File: src/rtl/pl_pkg.sv
// Shared definitions for the pipeline hazard controller: forwarding selects,
// FSM state encoding and the register-index width.
package pl_pkg;

    localparam int REG_W = 5;

    localparam logic [1:0] FWD_REG = 2'b00;
    localparam logic [1:0] FWD_WB  = 2'b01;
    localparam logic [1:0] FWD_MEM = 2'b10;

    typedef enum logic {
        ST_RUN      = 1'b0,
        ST_MEM_WAIT = 1'b1
    } pl_state_t;

endpackage

File: src/rtl/pl_fwd_unit.sv
// Combinational forwarding select for one EX operand; the MEM-stage producer
// is younger than the WB-stage one, so it wins when both match.
module pl_fwd_unit
    import pl_pkg::*;
(
    input  logic [REG_W-1:0] src,
    input  logic [REG_W-1:0] mem_rd,
    input  logic             mem_reg_write,
    input  logic [REG_W-1:0] wb_rd,
    input  logic             wb_reg_write,
    output logic [1:0]       sel
);

    logic mem_hit;
    logic wb_hit;

    // r0 is hardwired to zero, so a write to it never forwards.
    assign mem_hit = mem_reg_write && (mem_rd != '0) && (mem_rd == src);
    assign wb_hit  = wb_reg_write  && (wb_rd  != '0) && (wb_rd  == src);

    always_comb begin
        sel = FWD_REG;
        if (mem_hit) begin
            sel = FWD_MEM;
        end else if (wb_hit) begin
            sel = FWD_WB;
        end
    end

endmodule

File: src/rtl/pl_hazard_ctrl.sv
// Pipeline hazard controller: memory-wait freeze, branch flush, load-use
// stall, operand forwarding, saturating perf counters and sticky timeout error.
module pl_hazard_ctrl
    import pl_pkg::*;
#(
    parameter int MEM_TIMEOUT = 64,
    parameter int CNT_W       = 16
) (
    input  logic             clk,
    input  logic             rst,
    input  logic [REG_W-1:0] id_rs,
    input  logic [REG_W-1:0] id_rt,
    input  logic             id_uses_rs,
    input  logic             id_uses_rt,
    input  logic [REG_W-1:0] ex_rs,
    input  logic [REG_W-1:0] ex_rt,
    input  logic [REG_W-1:0] ex_rd,
    input  logic             ex_mem_read,
    input  logic             ex_branch_taken,
    input  logic [REG_W-1:0] mem_rd,
    input  logic             mem_reg_write,
    input  logic [REG_W-1:0] wb_rd,
    input  logic             wb_reg_write,
    input  logic             dmem_req,
    input  logic             dmem_ready,
    output logic             pc_en,
    output logic             if_id_en,
    output logic             id_ex_en,
    output logic             ex_mem_en,
    output logic             if_id_flush,
    output logic             id_ex_flush,
    output logic             mem_wb_bubble,
    output logic [1:0]       fwd_a,
    output logic [1:0]       fwd_b,
    output logic [CNT_W-1:0] stall_cycles,
    output logic [CNT_W-1:0] flush_count,
    output logic             mem_err,
    output logic             fsm_state
);

    localparam int WC_W = $clog2(MEM_TIMEOUT) + 1;
    localparam logic [WC_W-1:0]  TIMEOUT_VAL = WC_W'(MEM_TIMEOUT);
    localparam logic [CNT_W-1:0] CNT_MAX     = {CNT_W{1'b1}};

    pl_state_t       state;
    logic [WC_W-1:0] wait_cnt;

    logic [1:0] fwd_a_raw;
    logic [1:0] fwd_b_raw;
    logic       in_wait;
    logic       timeout;
    logic       freeze;
    logic       load_use;

    pl_fwd_unit u_fwd_a (
        .src           (ex_rs),
        .mem_rd        (mem_rd),
        .mem_reg_write (mem_reg_write),
        .wb_rd         (wb_rd),
        .wb_reg_write  (wb_reg_write),
        .sel           (fwd_a_raw)
    );

    pl_fwd_unit u_fwd_b (
        .src           (ex_rt),
        .mem_rd        (mem_rd),
        .mem_reg_write (mem_reg_write),
        .wb_rd         (wb_rd),
        .wb_reg_write  (wb_reg_write),
        .sel           (fwd_b_raw)
    );

    assign in_wait  = (state == ST_MEM_WAIT);
    assign timeout  = in_wait && !dmem_ready && (wait_cnt == TIMEOUT_VAL);
    assign freeze   = ((state == ST_RUN) && dmem_req && !dmem_ready)
                   || (in_wait && !dmem_ready && !timeout);
    assign load_use = ex_mem_read && (ex_rd != '0)
                   && ((id_uses_rs && (id_rs == ex_rd)) || (id_uses_rt && (id_rt == ex_rd)));
    assign fsm_state = state;

    // Priority: reset, memory freeze, branch flush, load-use stall.
    // A timed-out access releases the pipe but its MEM result is dropped.
    always_comb begin
        pc_en         = 1'b1;
        if_id_en      = 1'b1;
        id_ex_en      = 1'b1;
        ex_mem_en     = 1'b1;
        if_id_flush   = 1'b0;
        id_ex_flush   = 1'b0;
        mem_wb_bubble = timeout;
        fwd_a         = fwd_a_raw;
        fwd_b         = fwd_b_raw;
        if (rst) begin
            pc_en         = 1'b0;
            if_id_en      = 1'b0;
            id_ex_en      = 1'b0;
            ex_mem_en     = 1'b0;
            if_id_flush   = 1'b1;
            id_ex_flush   = 1'b1;
            mem_wb_bubble = 1'b1;
            fwd_a         = FWD_REG;
            fwd_b         = FWD_REG;
        end else if (freeze) begin
            pc_en         = 1'b0;
            if_id_en      = 1'b0;
            id_ex_en      = 1'b0;
            ex_mem_en     = 1'b0;
            mem_wb_bubble = 1'b1;
        end else if (ex_branch_taken) begin
            if_id_flush = 1'b1;
            id_ex_flush = 1'b1;
        end else if (load_use) begin
            pc_en       = 1'b0;
            if_id_en    = 1'b0;
            id_ex_flush = 1'b1;
        end
    end

    always_ff @(posedge clk or posedge rst) begin
        if (rst) begin
            state        <= ST_RUN;
            wait_cnt     <= '0;
            stall_cycles <= '0;
            flush_count  <= '0;
            mem_err      <= 1'b0;
        end else begin
            case (state)
                ST_RUN: begin
                    if (dmem_req && !dmem_ready) begin
                        state    <= ST_MEM_WAIT;
                        wait_cnt <= WC_W'(1);
                    end
                end
                ST_MEM_WAIT: begin
                    if (dmem_ready) begin
                        state    <= ST_RUN;
                        wait_cnt <= '0;
                    end else if (timeout) begin
                        state    <= ST_RUN;
                        wait_cnt <= '0;
                        mem_err  <= 1'b1;
                    end else begin
                        wait_cnt <= wait_cnt + WC_W'(1);
                    end
                end
                default: begin
                    state    <= ST_RUN;
                    wait_cnt <= '0;
                end
            endcase

            if (!pc_en && (stall_cycles != CNT_MAX)) begin
                stall_cycles <= stall_cycles + CNT_W'(1);
            end
            if (if_id_flush && (flush_count != CNT_MAX)) begin
                flush_count <= flush_count + CNT_W'(1);
            end
        end
    end

endmodule

File: config.mk
export PLATFORM = ihp-sg13g2
export DESIGN_NAME = pl_hazard_ctrl
export DESIGN_NICKNAME = d
export VERILOG_FILES = /design/src/rtl/pl_pkg.sv /design/src/rtl/pl_fwd_unit.sv /design/src/rtl/pl_hazard_ctrl.sv
export SDC_FILE = /design/constraint.sdc
export NUM_CORES = 1
export LEC_CHECK = 0
export BUFFER_PORTS_ARGS = -buffer_cell sg13g2_buf_2
export CAP_MARGIN = 20
export CORE_ASPECT_RATIO = 1.75
export CORE_UTILIZATION = 55
export DETAILED_ROUTE_END_ITERATION = 7
export PLACE_DENSITY = 0.86
export SLEW_MARGIN = 20
export SYNTH_ARGS = -nofsm -noshare
export SYNTH_HDL_FRONTEND = slang
export SYNTH_SLANG_ARGS = --single-unit
File: constraint.sdc
create_clock -name clk -period 3.55 [get_ports clk]
set_input_delay 0.5325 -clock clk [delete_from_list [all_inputs] [get_ports clk]]
set_output_delay 0.5325 -clock clk [all_outputs]
set_load 0.01 [all_outputs]
==> qor.yml, run 1 <==
outcome: "finished, final reports clean"
start_kind: "input port"
post-cts-setup-buffers: 0
cpLargestDelayFamily: "buffers and inverters"
cts.clk_slew.worst_paths_ns: 0.04
slew_violations: 0
fmax_mhz: 500
whs_path_depth: 1
drv_fanout: 0
synth_seq_area_share: 0.466
cp.required_ns: 3.02
critPathCaptureType: "output pin"
hp-start: "mem_err"
drt-vias-per-instance: 5.86
setup_viol: 0
syn_area_mm2: 0.00431
drive_gt1_frac: 0.278
r2r-end: "stall_cycles[3]"
io_buffers: 89
antenna_found_initial: 0
n_antenna_cell: 0
crit_cells: 6
cts_hold_buffers: 0
die_h_um: 152
syn-num-nets: 293
cts_resized: 0
synthCells: 248
synth_top_area_cell: "dfrbpq_1"
start_util: 0.574
critPathArrivalTime_ns: 1.47
first_global_vias: 2065
drc: 0
std_cell_rows: 30
synth.avg_cell_area_um2: 17.4
post_synth_main_area_contributors: "dfrbpq_1 (47%), xnor2_1 (11%), xor2_1 (9.1%), nand3_1 (2.9%), nand4_1 (2.8%)"
grt_pass1_wl_um: 14000
ios: 90
clock_path_buffers: 2
top_layer: "Metal4"
drtIter0Drc: 130
maxCapViolations: 0
grt_max_degree: 9
rsz0062_at_grt: "no"
critPathKind: "input port to output pin"
metal3_length_um: 3040
dp_hpwl_um: 7530
finalHoldViolCount: 0
htreeDepth: 3
wl_um: 8920
dr_total_vias: 2086
reg2reg_slack_ns: 1.86
fp.dieArea_mm2: 0.0155
hold_end: "mem_err"
numCtsBuffers: 9
cts_tree: "done"
dp_slack_ns: 1.53
cp_slowest_stage_delay_ns: 0.25
layout_setup_ws_ns: 1.55
layout_commonest_cell: "buf_2"
synth_top_area_share: 0.466
n_tap_cell: 0
routed-wl-metal4_um: 215
ys_types: 28
crit_chain: "buf_2, inv_1, buf_1, buf_1, and2_1, buf_2"
power.leakage_uw: 0.166
tns_ns: 0
dr.pass1.iters: 4
layout_worst_path_cycle_share: 0.564
rr_worst_depth: 7
worst_pin_slew_ns: 0.367
final_cell_mix: "buf_2 (89), dfrbpq_1 (41), xnor2_1 (32)"
final.min_clock_period_ns: 2.00
die_x_um: 102
r2r_start: "stall_cycles[0]"
ant_nets: 0
clock-sinks: 41
hold_class: "register to register"
core_area_mm2: 0.00751
place_congestion: 0.565
drt-wirelength-per-cell_um: 25.1
grt_overflow: 0
insertion_delay_ns: 0.23
irDropWorstVdd_uv: 2650
cp_slowest_cell: "buf_1"
area_growth_pct: 22.1
nets: 396
yosys_warnings: 1
track_usage: 0.0837
clock_skew_ns: 0.00502
final_core_util: 0.700
critical_path_buf_inv_count: 5
power_per_cell_area_mw_per_mm2: 233
root_buffer: "buf_4"
crit_path_max_fanout: 8
ys_ff_latch: 41
routedLengthmetal2_um: 5660
max-slew-margin-rel: 0.853
## report_power, final
group,switching (uW),internal [uW]
clock network,105,98.9
registers,61.0,736
logic,107,120
## per-layer routing
metal,GRT usage,vias up
Metal4,0,0
Metal5,0,-
Metal3,0.0953,43
Metal2,0.262,944
Metal1,-,1099
## worst register-to-register path: stages (launching register included)
cell and delay (ns):
dfrbpq_1 0.23, and4_1 0.18, and4_1 0.26, and3_2 0.19, nand4_1 0.31, buf_1 0.21, nand4_1 0.08, xnor2_1 0.09
## state kept, by name, indices dropped and copies added (netlist names)
| register | count |
|---|---|
| stall_cycles | 16 |
| fsm_state | 1 |
| mem_err | 1 |
| wait_cnt | 7 |
| flush_count | 16 |
## cells by family after synthesis
kind of cell | count (synthesis) | synth area share
simple gates | 98 | 0.224
xor+xnor | 59 | 0.199
flops | 41 | 0.466
compound gates | 27 | 0.0623
buf+inv | 21 | 0.0404
mux | 2 | 0.00842
## stage by stage
step	instance area [um^2]	hold slack, ns	power (uW)	cells
after floorplan	4310	0.272	914	248
after CTS	5260	0.289	1240	356
final	5260	0.285	1230	356
after global routing	5260	0.307	1290	356
after global placement	5090	0.271	1020	340
after detailed placement	5090	0.277	1030	340
## worst max-delay path by stage
| stage | from | end |
|---|---|---|
| finish | rst | fwd_b[1] |
| CTS | rst | fwd_b[1] |
| floorplan | rst | fwd_a[0] |
| global placement | rst | fwd_b[1] |
| global route | rst | fwd_b[1] |
| detailed placement | rst | fwd_b[1] |
## cell usage after synthesis
cell type,n
nand2_1,12
dfrbpq_1,41
a22oi_1,3
nand3b_1,1
mux2_1,2
and3_1,1
or4_1,5
xor2_1,27
nand3_1,14
nor2b_1,1
and2_1,12
inv_1,14
nor4_1,7
buf_1,3
or2_1,3
nand4_1,11
xnor2_1,32
or3_1,2
a21oi_1,6
buf_4,2
o21ai_1,13
and3_2,1
nor3_1,6
nor2_1,10
nand2b_1,5
buf_8,2
a21o_1,5
and4_1,7
## cell type report
class                      count  area (um^2)
clock inverter                 7         38.1
timing repair buffer          99          880
inverter                      14         76.2
multi-input combinational    186         2130
sequential                    41         2010
fill                         383         2250
clock buffer                   9          131
(Power assumes the default switching activity.)
==> inputs of run 2 (changes only) <==
--- a/config.mk
+++ b/config.mk
@@ -8,9 +8,9 @@
 export BUFFER_PORTS_ARGS = -buffer_cell sg13g2_buf_2
 export CAP_MARGIN = 20
 export CORE_ASPECT_RATIO = 1.75
-export CORE_UTILIZATION = 55
+export CORE_UTILIZATION = 52
 export DETAILED_ROUTE_END_ITERATION = 7
-export PLACE_DENSITY = 0.86
+export PLACE_DENSITY = 0.82
 export SLEW_MARGIN = 20
 export SYNTH_ARGS = -nofsm -noshare
 export SYNTH_HDL_FRONTEND = slang
==> constraint.sdc (replaced) <==
create_clock -name clk -period 2 [get_ports clk]
set_input_delay 0.3 -clock clk [delete_from_list [all_inputs] [get_ports clk]]
set_output_delay 0.3 -clock clk [all_outputs]
set_load 0.01 [all_outputs]
==> run 2 against run 1 <==
- global-route usage down 0.31 points
- largest cell class unchanged
- die area up 4.1%
- clock skew up 0.0015 ns
- sequential cell count unchanged
- core utilization down 4.2 points
==> qor.yml, run 2 (synthesis results as in run 1) <==
outcome: "finished, final reports clean"  # unchanged
root_buffer: "buf_4"  # unchanged
final_cell_mix: "buf_2 (89), dfrbpq_1 (41), xnor2_1 (32)"  # unchanged
cp_slowest_stage_delay_ns: 0.23  # was 0.25 ns
crit_chain: "or3_1, or4_1, a21oi_1, o21ai_1, inv_1, buf_2"  # was buf_2, inv_1, buf_1, buf_1, and2_1, buf_2
largest_registers: "flush_count (16), stall_cycles (16), wait_cnt (7)"  # unchanged
critPathArrivalTime_ns: 1.39  # was 1.47 ns
fmax_mhz: 590
rsz0062_at_grt: "no"  # unchanged
antenna_found_initial: 0  # unchanged
grt_max_degree: 9  # unchanged
placedCellCount: 340  # unchanged
area_growth_pct: 22.1  # unchanged
dp_slack_ns: 0.376  # was 1.53 ns
track_usage: 0.0806  # was 0.0837
drt-vias-per-instance: 5.74  # was 5.86
core_area_mm2: 0.00799  # was 0.00751 mm^2
critPathCaptureType: "output pin"  # unchanged
dr_total_vias: 2043  # was 2086
dr.pass1.iters: 4  # unchanged
final.min_clock_period_ns: 1.69
clkPwrFrac: 0.169  # was 0.166
clock-sinks: 41  # unchanged
numCtsBuffers: 9  # unchanged
nets: 396  # unchanged
cts_resized: 0  # unchanged
combPwrFrac: 0.182  # was 0.185
htreeDepth: 3  # unchanged
metal3_length_um: 3110  # was 3040 um
seq_area_mm2: 0.00201  # unchanged
irDropWorstVdd_uv: 4800  # was 2650 uV
netSwitchingFraction: 0.220  # was 0.222
routedLengthmetal2_um: 5520  # was 5660 um
layout_setup_ws_ns: 0.306  # was 1.55 ns
place_congestion: 0.581  # was 0.565
drc: 0  # unchanged
n_antenna_cell: 0  # unchanged
crit_start: "wait_cnt[0]"  # was rst
cp_slowest_cell: "dfrbpq_1"  # was buf_1
top_layer: "Metal4"  # unchanged
r2r_start: "stall_cycles[1]"  # was stall_cycles[0]
insertion_delay_ns: 0.23  # about the same
wl_um: 8900  # was 8920 um
layout_commonest_cell: "buf_2"  # unchanged
nFillCells: 413  # was 383
clock_path_buffers: 2  # unchanged
n_tap_cell: 0  # unchanged
slew_violations: 0  # unchanged
drtIter0Drc: 159  # was 130
reg2reg_slack_ns: 0.38  # was 1.86 ns
ant_nets: 0  # unchanged
cp.required_ns: 1.70  # was 3.02 ns
grt_pass1_wl_um: 13700  # was 14000 um
critPathKind: "register to output pin"  # was input port to output pin
crit_path_end: "if_id_en"  # was fwd_b[1]
std_cell_rows: 31  # was 30
fp.dieArea_mm2: 0.0161  # was 0.0155 mm^2
cts_tree: "done"  # unchanged
ios: 90  # unchanged
power_per_cell_area_mw_per_mm2: 413  # was 233 mW/mm^2
sequentialPowerShare: 0.650  # was 0.649
io_buffers: 89  # unchanged
drive_gt1_frac: 0.278  # unchanged
dp_hpwl_um: 7410  # was 7530 um
finalNonFillerCells: 356  # unchanged
power.leakage_uw: 0.199  # was 0.166 uW
rr_worst_depth: 8  # was 7
max-slew-margin-rel: 0.849  # was 0.853
drt-wirelength-per-cell_um: 25.0  # was 25.1 um
layout_worst_path_cycle_share: 0.847
multi_input_area_mm2: 0.00213  # unchanged
die_x_um: 104  # was 102 um
maxCapViolations: 0  # unchanged
first_global_vias: 2055  # was 2065
clock_skew_ns: 0.00656  # was 0.00502 ns
crit_path_max_fanout: 7  # was 8
post-cts-setup-buffers: 0  # unchanged
hold_class: "register to register"  # unchanged
die_h_um: 155  # was 152 um
r2r-end: "stall_cycles[3]"  # unchanged
drv_fanout: 0  # unchanged
cts_hold_buffers: 0  # unchanged
p_int_uw: 1700  # was 955 uW
worst_pin_slew_ns: 0.378  # was 0.367 ns
tns_ns: 0  # unchanged
finalHoldViolCount: 0  # unchanged
grt_overflow: 0  # unchanged
setup_viol: 0  # unchanged
start_kind: "register"  # was input port
start_util: 0.540  # was 0.574
cts.clk_slew.worst_paths_ns: 0.05  # was 0.04 ns
routed-wl-metal4_um: 266  # was 215 um
switching_power_uw: 478  # was 272 uW
run 2: how the worst min path moves through the flow:
stage,startpoint,end,depth (start not counted)
2_1_floorplan,wait_cnt[6],wait_cnt[6],1
3_3_place_gp,mem_err,mem_err,1
3_5_place_dp,mem_err,mem_err,1
4_1_cts,dmem_ready,wait_cnt[0],3
5_1_grt,dmem_ready,wait_cnt[0],3
6_report,mem_err,mem_err,1
run 2: cell type report:
cell class	instances	area share
repair buffers	99	0.167
inverters	14	0.0145
flip-flops and latches	41	0.382
clock inverters	7	0.00724
clock buffers	9	0.0248
multi-input cells	186	0.404
run 2: power groups by stage:
stage,logic [uW],registers (uW),clock network (uW)
floorplan,186,1440,0
global placement,393,1420,0
detailed placement,401,1430,0
CTS,405,1410,377
global route,435,1430,411
finish,395,1410,367
run 2: metrics by stage:
stage / utilization / cell area [um^2] / total power [uW] / hold slack, ns
after floorplan: - / 4310 / 1620 / 0.272
after global placement: 0.637 / 5090 / 1820 / 0.273
after detailed placement: 0.637 / 5090 / 1830 / 0.281
after CTS: 0.659 / 5260 / 2200 / 0.281
after global routing: 0.659 / 5260 / 2270 / 0.282
final: 0.659 / 5260 / 2170 / 0.290
run 2: metal layers:
| metal | GRT usage | up-vias |
|---|---|---|
| Metal5 | 0 | - |
| Metal4 | 0 | 0 |
| Metal3 | 0.0948 | 48 |
| Metal2 | 0.248 | 896 |
| Metal1 | - | 1099 |
run 2: worst max-delay path, delay by kind of cell, from the launching register on:
kind	cells	cell delay (ns)
AND/OR/NAND/NOR	2	0.39
AO/OA/AOI/OAI	2	0.34
flip-flops	1	0.23
buffers and inverters	2	0.19
==> inputs of run 3 (changes only) <==
==> constraint.sdc (replaced) <==
create_clock -name clk -period 1.7 [get_ports clk]
set_input_delay 0.255 -clock clk [delete_from_list [all_inputs] [get_ports clk]]
set_output_delay 0.255 -clock clk [all_outputs]
set_load 0.01 [all_outputs]
==> run 3 against run 2 <==
- sequential cell count did not move
- die area did not move
- routed wire length fell by 0.56%
- power rose by 18%
- first-iteration DRC count fell by 50%
- via count fell by 0.49%
- final area rose by 1.9%
==> qor.yml, run 3 (synthesis results as in run 1) <==
outcome: "finished, final reports clean"  # unchanged
dpl_cell_area_mm2: 0.00512  # was 0.00509 mm^2
critPathCaptureType: "output pin"  # unchanged
largest_registers: "flush_count (16), stall_cycles (16), wait_cnt (7)"  # unchanged
drt-wirelength-per-cell_um: 24.1  # was 25.0 um
grt_pass1_wl_um: 13600  # was 13700 um
die_x_um: 104  # unchanged
std_cell_rows: 31  # unchanged
dp_slack_ns: 0.193  # was 0.376 ns
io_buffers: 89  # unchanged
drive_gt1_frac: 0.286  # was 0.278
rr_worst_depth: 8  # unchanged
final_core_util: 0.671  # was 0.659
fp.dieArea_mm2: 0.0161  # unchanged
drv_fanout: 0  # unchanged
insertion_delay_ns: 0.23  # about the same
track_usage: 0.0792  # was 0.0806
area_growth_pct: 24.4  # was 22.1%
grt_busiest_layer: "Metal2"  # unchanged
layout_commonest_cell: "buf_2"  # unchanged
grt_overflow: 0  # unchanged
fmax_mhz: 638
stdcell_area_mm2: 0.00536  # was 0.00526 mm^2
start_kind: "register"  # unchanged
layout_worst_path_cycle_share: 0.922
power_per_cell_area_mw_per_mm2: 478  # was 413 mW/mm^2
n_antenna_cell: 0  # unchanged
place_congestion: 0.590  # was 0.581
first_global_vias: 1997  # was 2055
wl_um: 8850  # was 8900 um
numCtsBuffers: 9  # unchanged
die_h_um: 155  # unchanged
drtIter0Drc: 79  # was 159
grt_max_degree: 9  # unchanged
layout_setup_ws_ns: 0.133  # was 0.306 ns
core_area_mm2: 0.00799  # unchanged
slew_violations: 0  # unchanged
cts_hold_buffers: 0  # unchanged
p_total_uw: 2560  # was 2170 uW
cp.required_ns: 1.44  # was 1.70 ns
htreeDepth: 3  # unchanged
finalHoldViolCount: 0  # unchanged
drt-vias-per-instance: 5.54  # was 5.74
clock-sinks: 41  # unchanged
cts_tree: "done"  # unchanged
final_cell_mix: "buf_2 (90), dfrbpq_1 (39), xnor2_1 (32)"  # was buf_2 (89), dfrbpq_1 (41), xnor2_1 (32)
final.min_clock_period_ns: 1.57
clock_skew_ns: 0.00392  # was 0.00656 ns
n_tap_cell: 0  # unchanged
setup_viol: 0  # unchanged
maxCapViolations: 0  # unchanged
clock_path_buffers: 2  # unchanged
antenna_found_initial: 0  # unchanged
power.leakage_uw: 0.192  # was 0.199 uW
ant_nets: 0  # unchanged
grt.metal3_usage: 0.0970  # was 0.0948
metal2_usage: 0.239  # was 0.248
dr_total_vias: 2033  # was 2043
nets: 407  # was 396
dp_hpwl_um: 7380  # was 7410 um
critPathArrivalTime_ns: 1.31  # was 1.39 ns
critPathKind: "register to output pin"  # unchanged
hold_ws_ns: 0.262  # was 0.290 ns
irDropWorstVdd_uv: 6020  # was 4800 uV
root_buffer: "buf_4"  # unchanged
crit_path_max_fanout: 8  # was 7
drc: 0  # unchanged
grt_use_metal4: 0  # unchanged
cts.clk_slew.worst_paths_ns: 0.04  # was 0.05 ns
nFillCells: 414  # was 413
hold_class: "input port to register"  # was register to register
dr.pass1.iters: 4  # unchanged
max-slew-margin-rel: 0.863  # was 0.849
start_util: 0.540  # unchanged
worst_pin_slew_ns: 0.344  # was 0.378 ns
ios: 90  # unchanged
whs_path_depth: 3  # was 1
[run 3: layer usage]
layer | wire, um | up-vias
Metal5 | 0 | -
Metal4 | 221 | 0
Metal3 | 3140 | 36
Metal2 | 5490 | 879
Metal1 | - | 1118
[run 3: final cells by class]
type	count	area, um^2	area share
Timing Repair Buffer	110	969	0.181
Sequential cell	41	2010	0.375
Multi-Input combinational cell	186	2130	0.398
Inverter	14	78.0	0.0146
Clock inverter	7	38.1	0.00711
Clock buffer	9	131	0.0244
[run 3: worst paths after layout]
check / endpoint / start / slack, ns
max in group asynchronous: stall_cycles[14] / rst / 0.70
worst min register to register: mem_err / mem_err / 0.28
worst max-delay path: pc_en / wait_cnt[1] / 0.13
min in group asynchronous: flush_count[8] / rst / 0.46
worst min-delay path: wait_cnt[0] / dmem_ready / 0.26
worst max register to register: flush_count[3] / wait_cnt[1] / 0.20
[run 3: stage by stage]
step	TNS (ns)	instances
6_report	0	367
5_1_grt	-0.00993	367
4_1_cts	0	359
3_5_place_dp	0	343
3_3_place_gp	0	343
2_1_floorplan	0	248
[run 3: repair_timing]
action                     4_1_cts  5_1_grt
setup endpoints to repair        2        2
cloned                           0        0
setup buffers                    0        8
resized for setup                1        3
pin swaps                        0        1
[run 3: power breakdown]
part	total, uW	internal (uW)	switching [uW]
Combinational	478	259	219
Sequential	1660	1540	125
Clock	419	206	212
Total	2560	2000	556
[run 3: critical path, cell delays in order (launching register included)]
cell	delay (ns)
dfrbpq_2	0.20
or3_1	0.16
or4_1	0.23
a21oi_2	0.09
o21ai_1	0.06
buf_2	0.11
buf_4	0.10
inv_1	0.04
buf_2	0.08
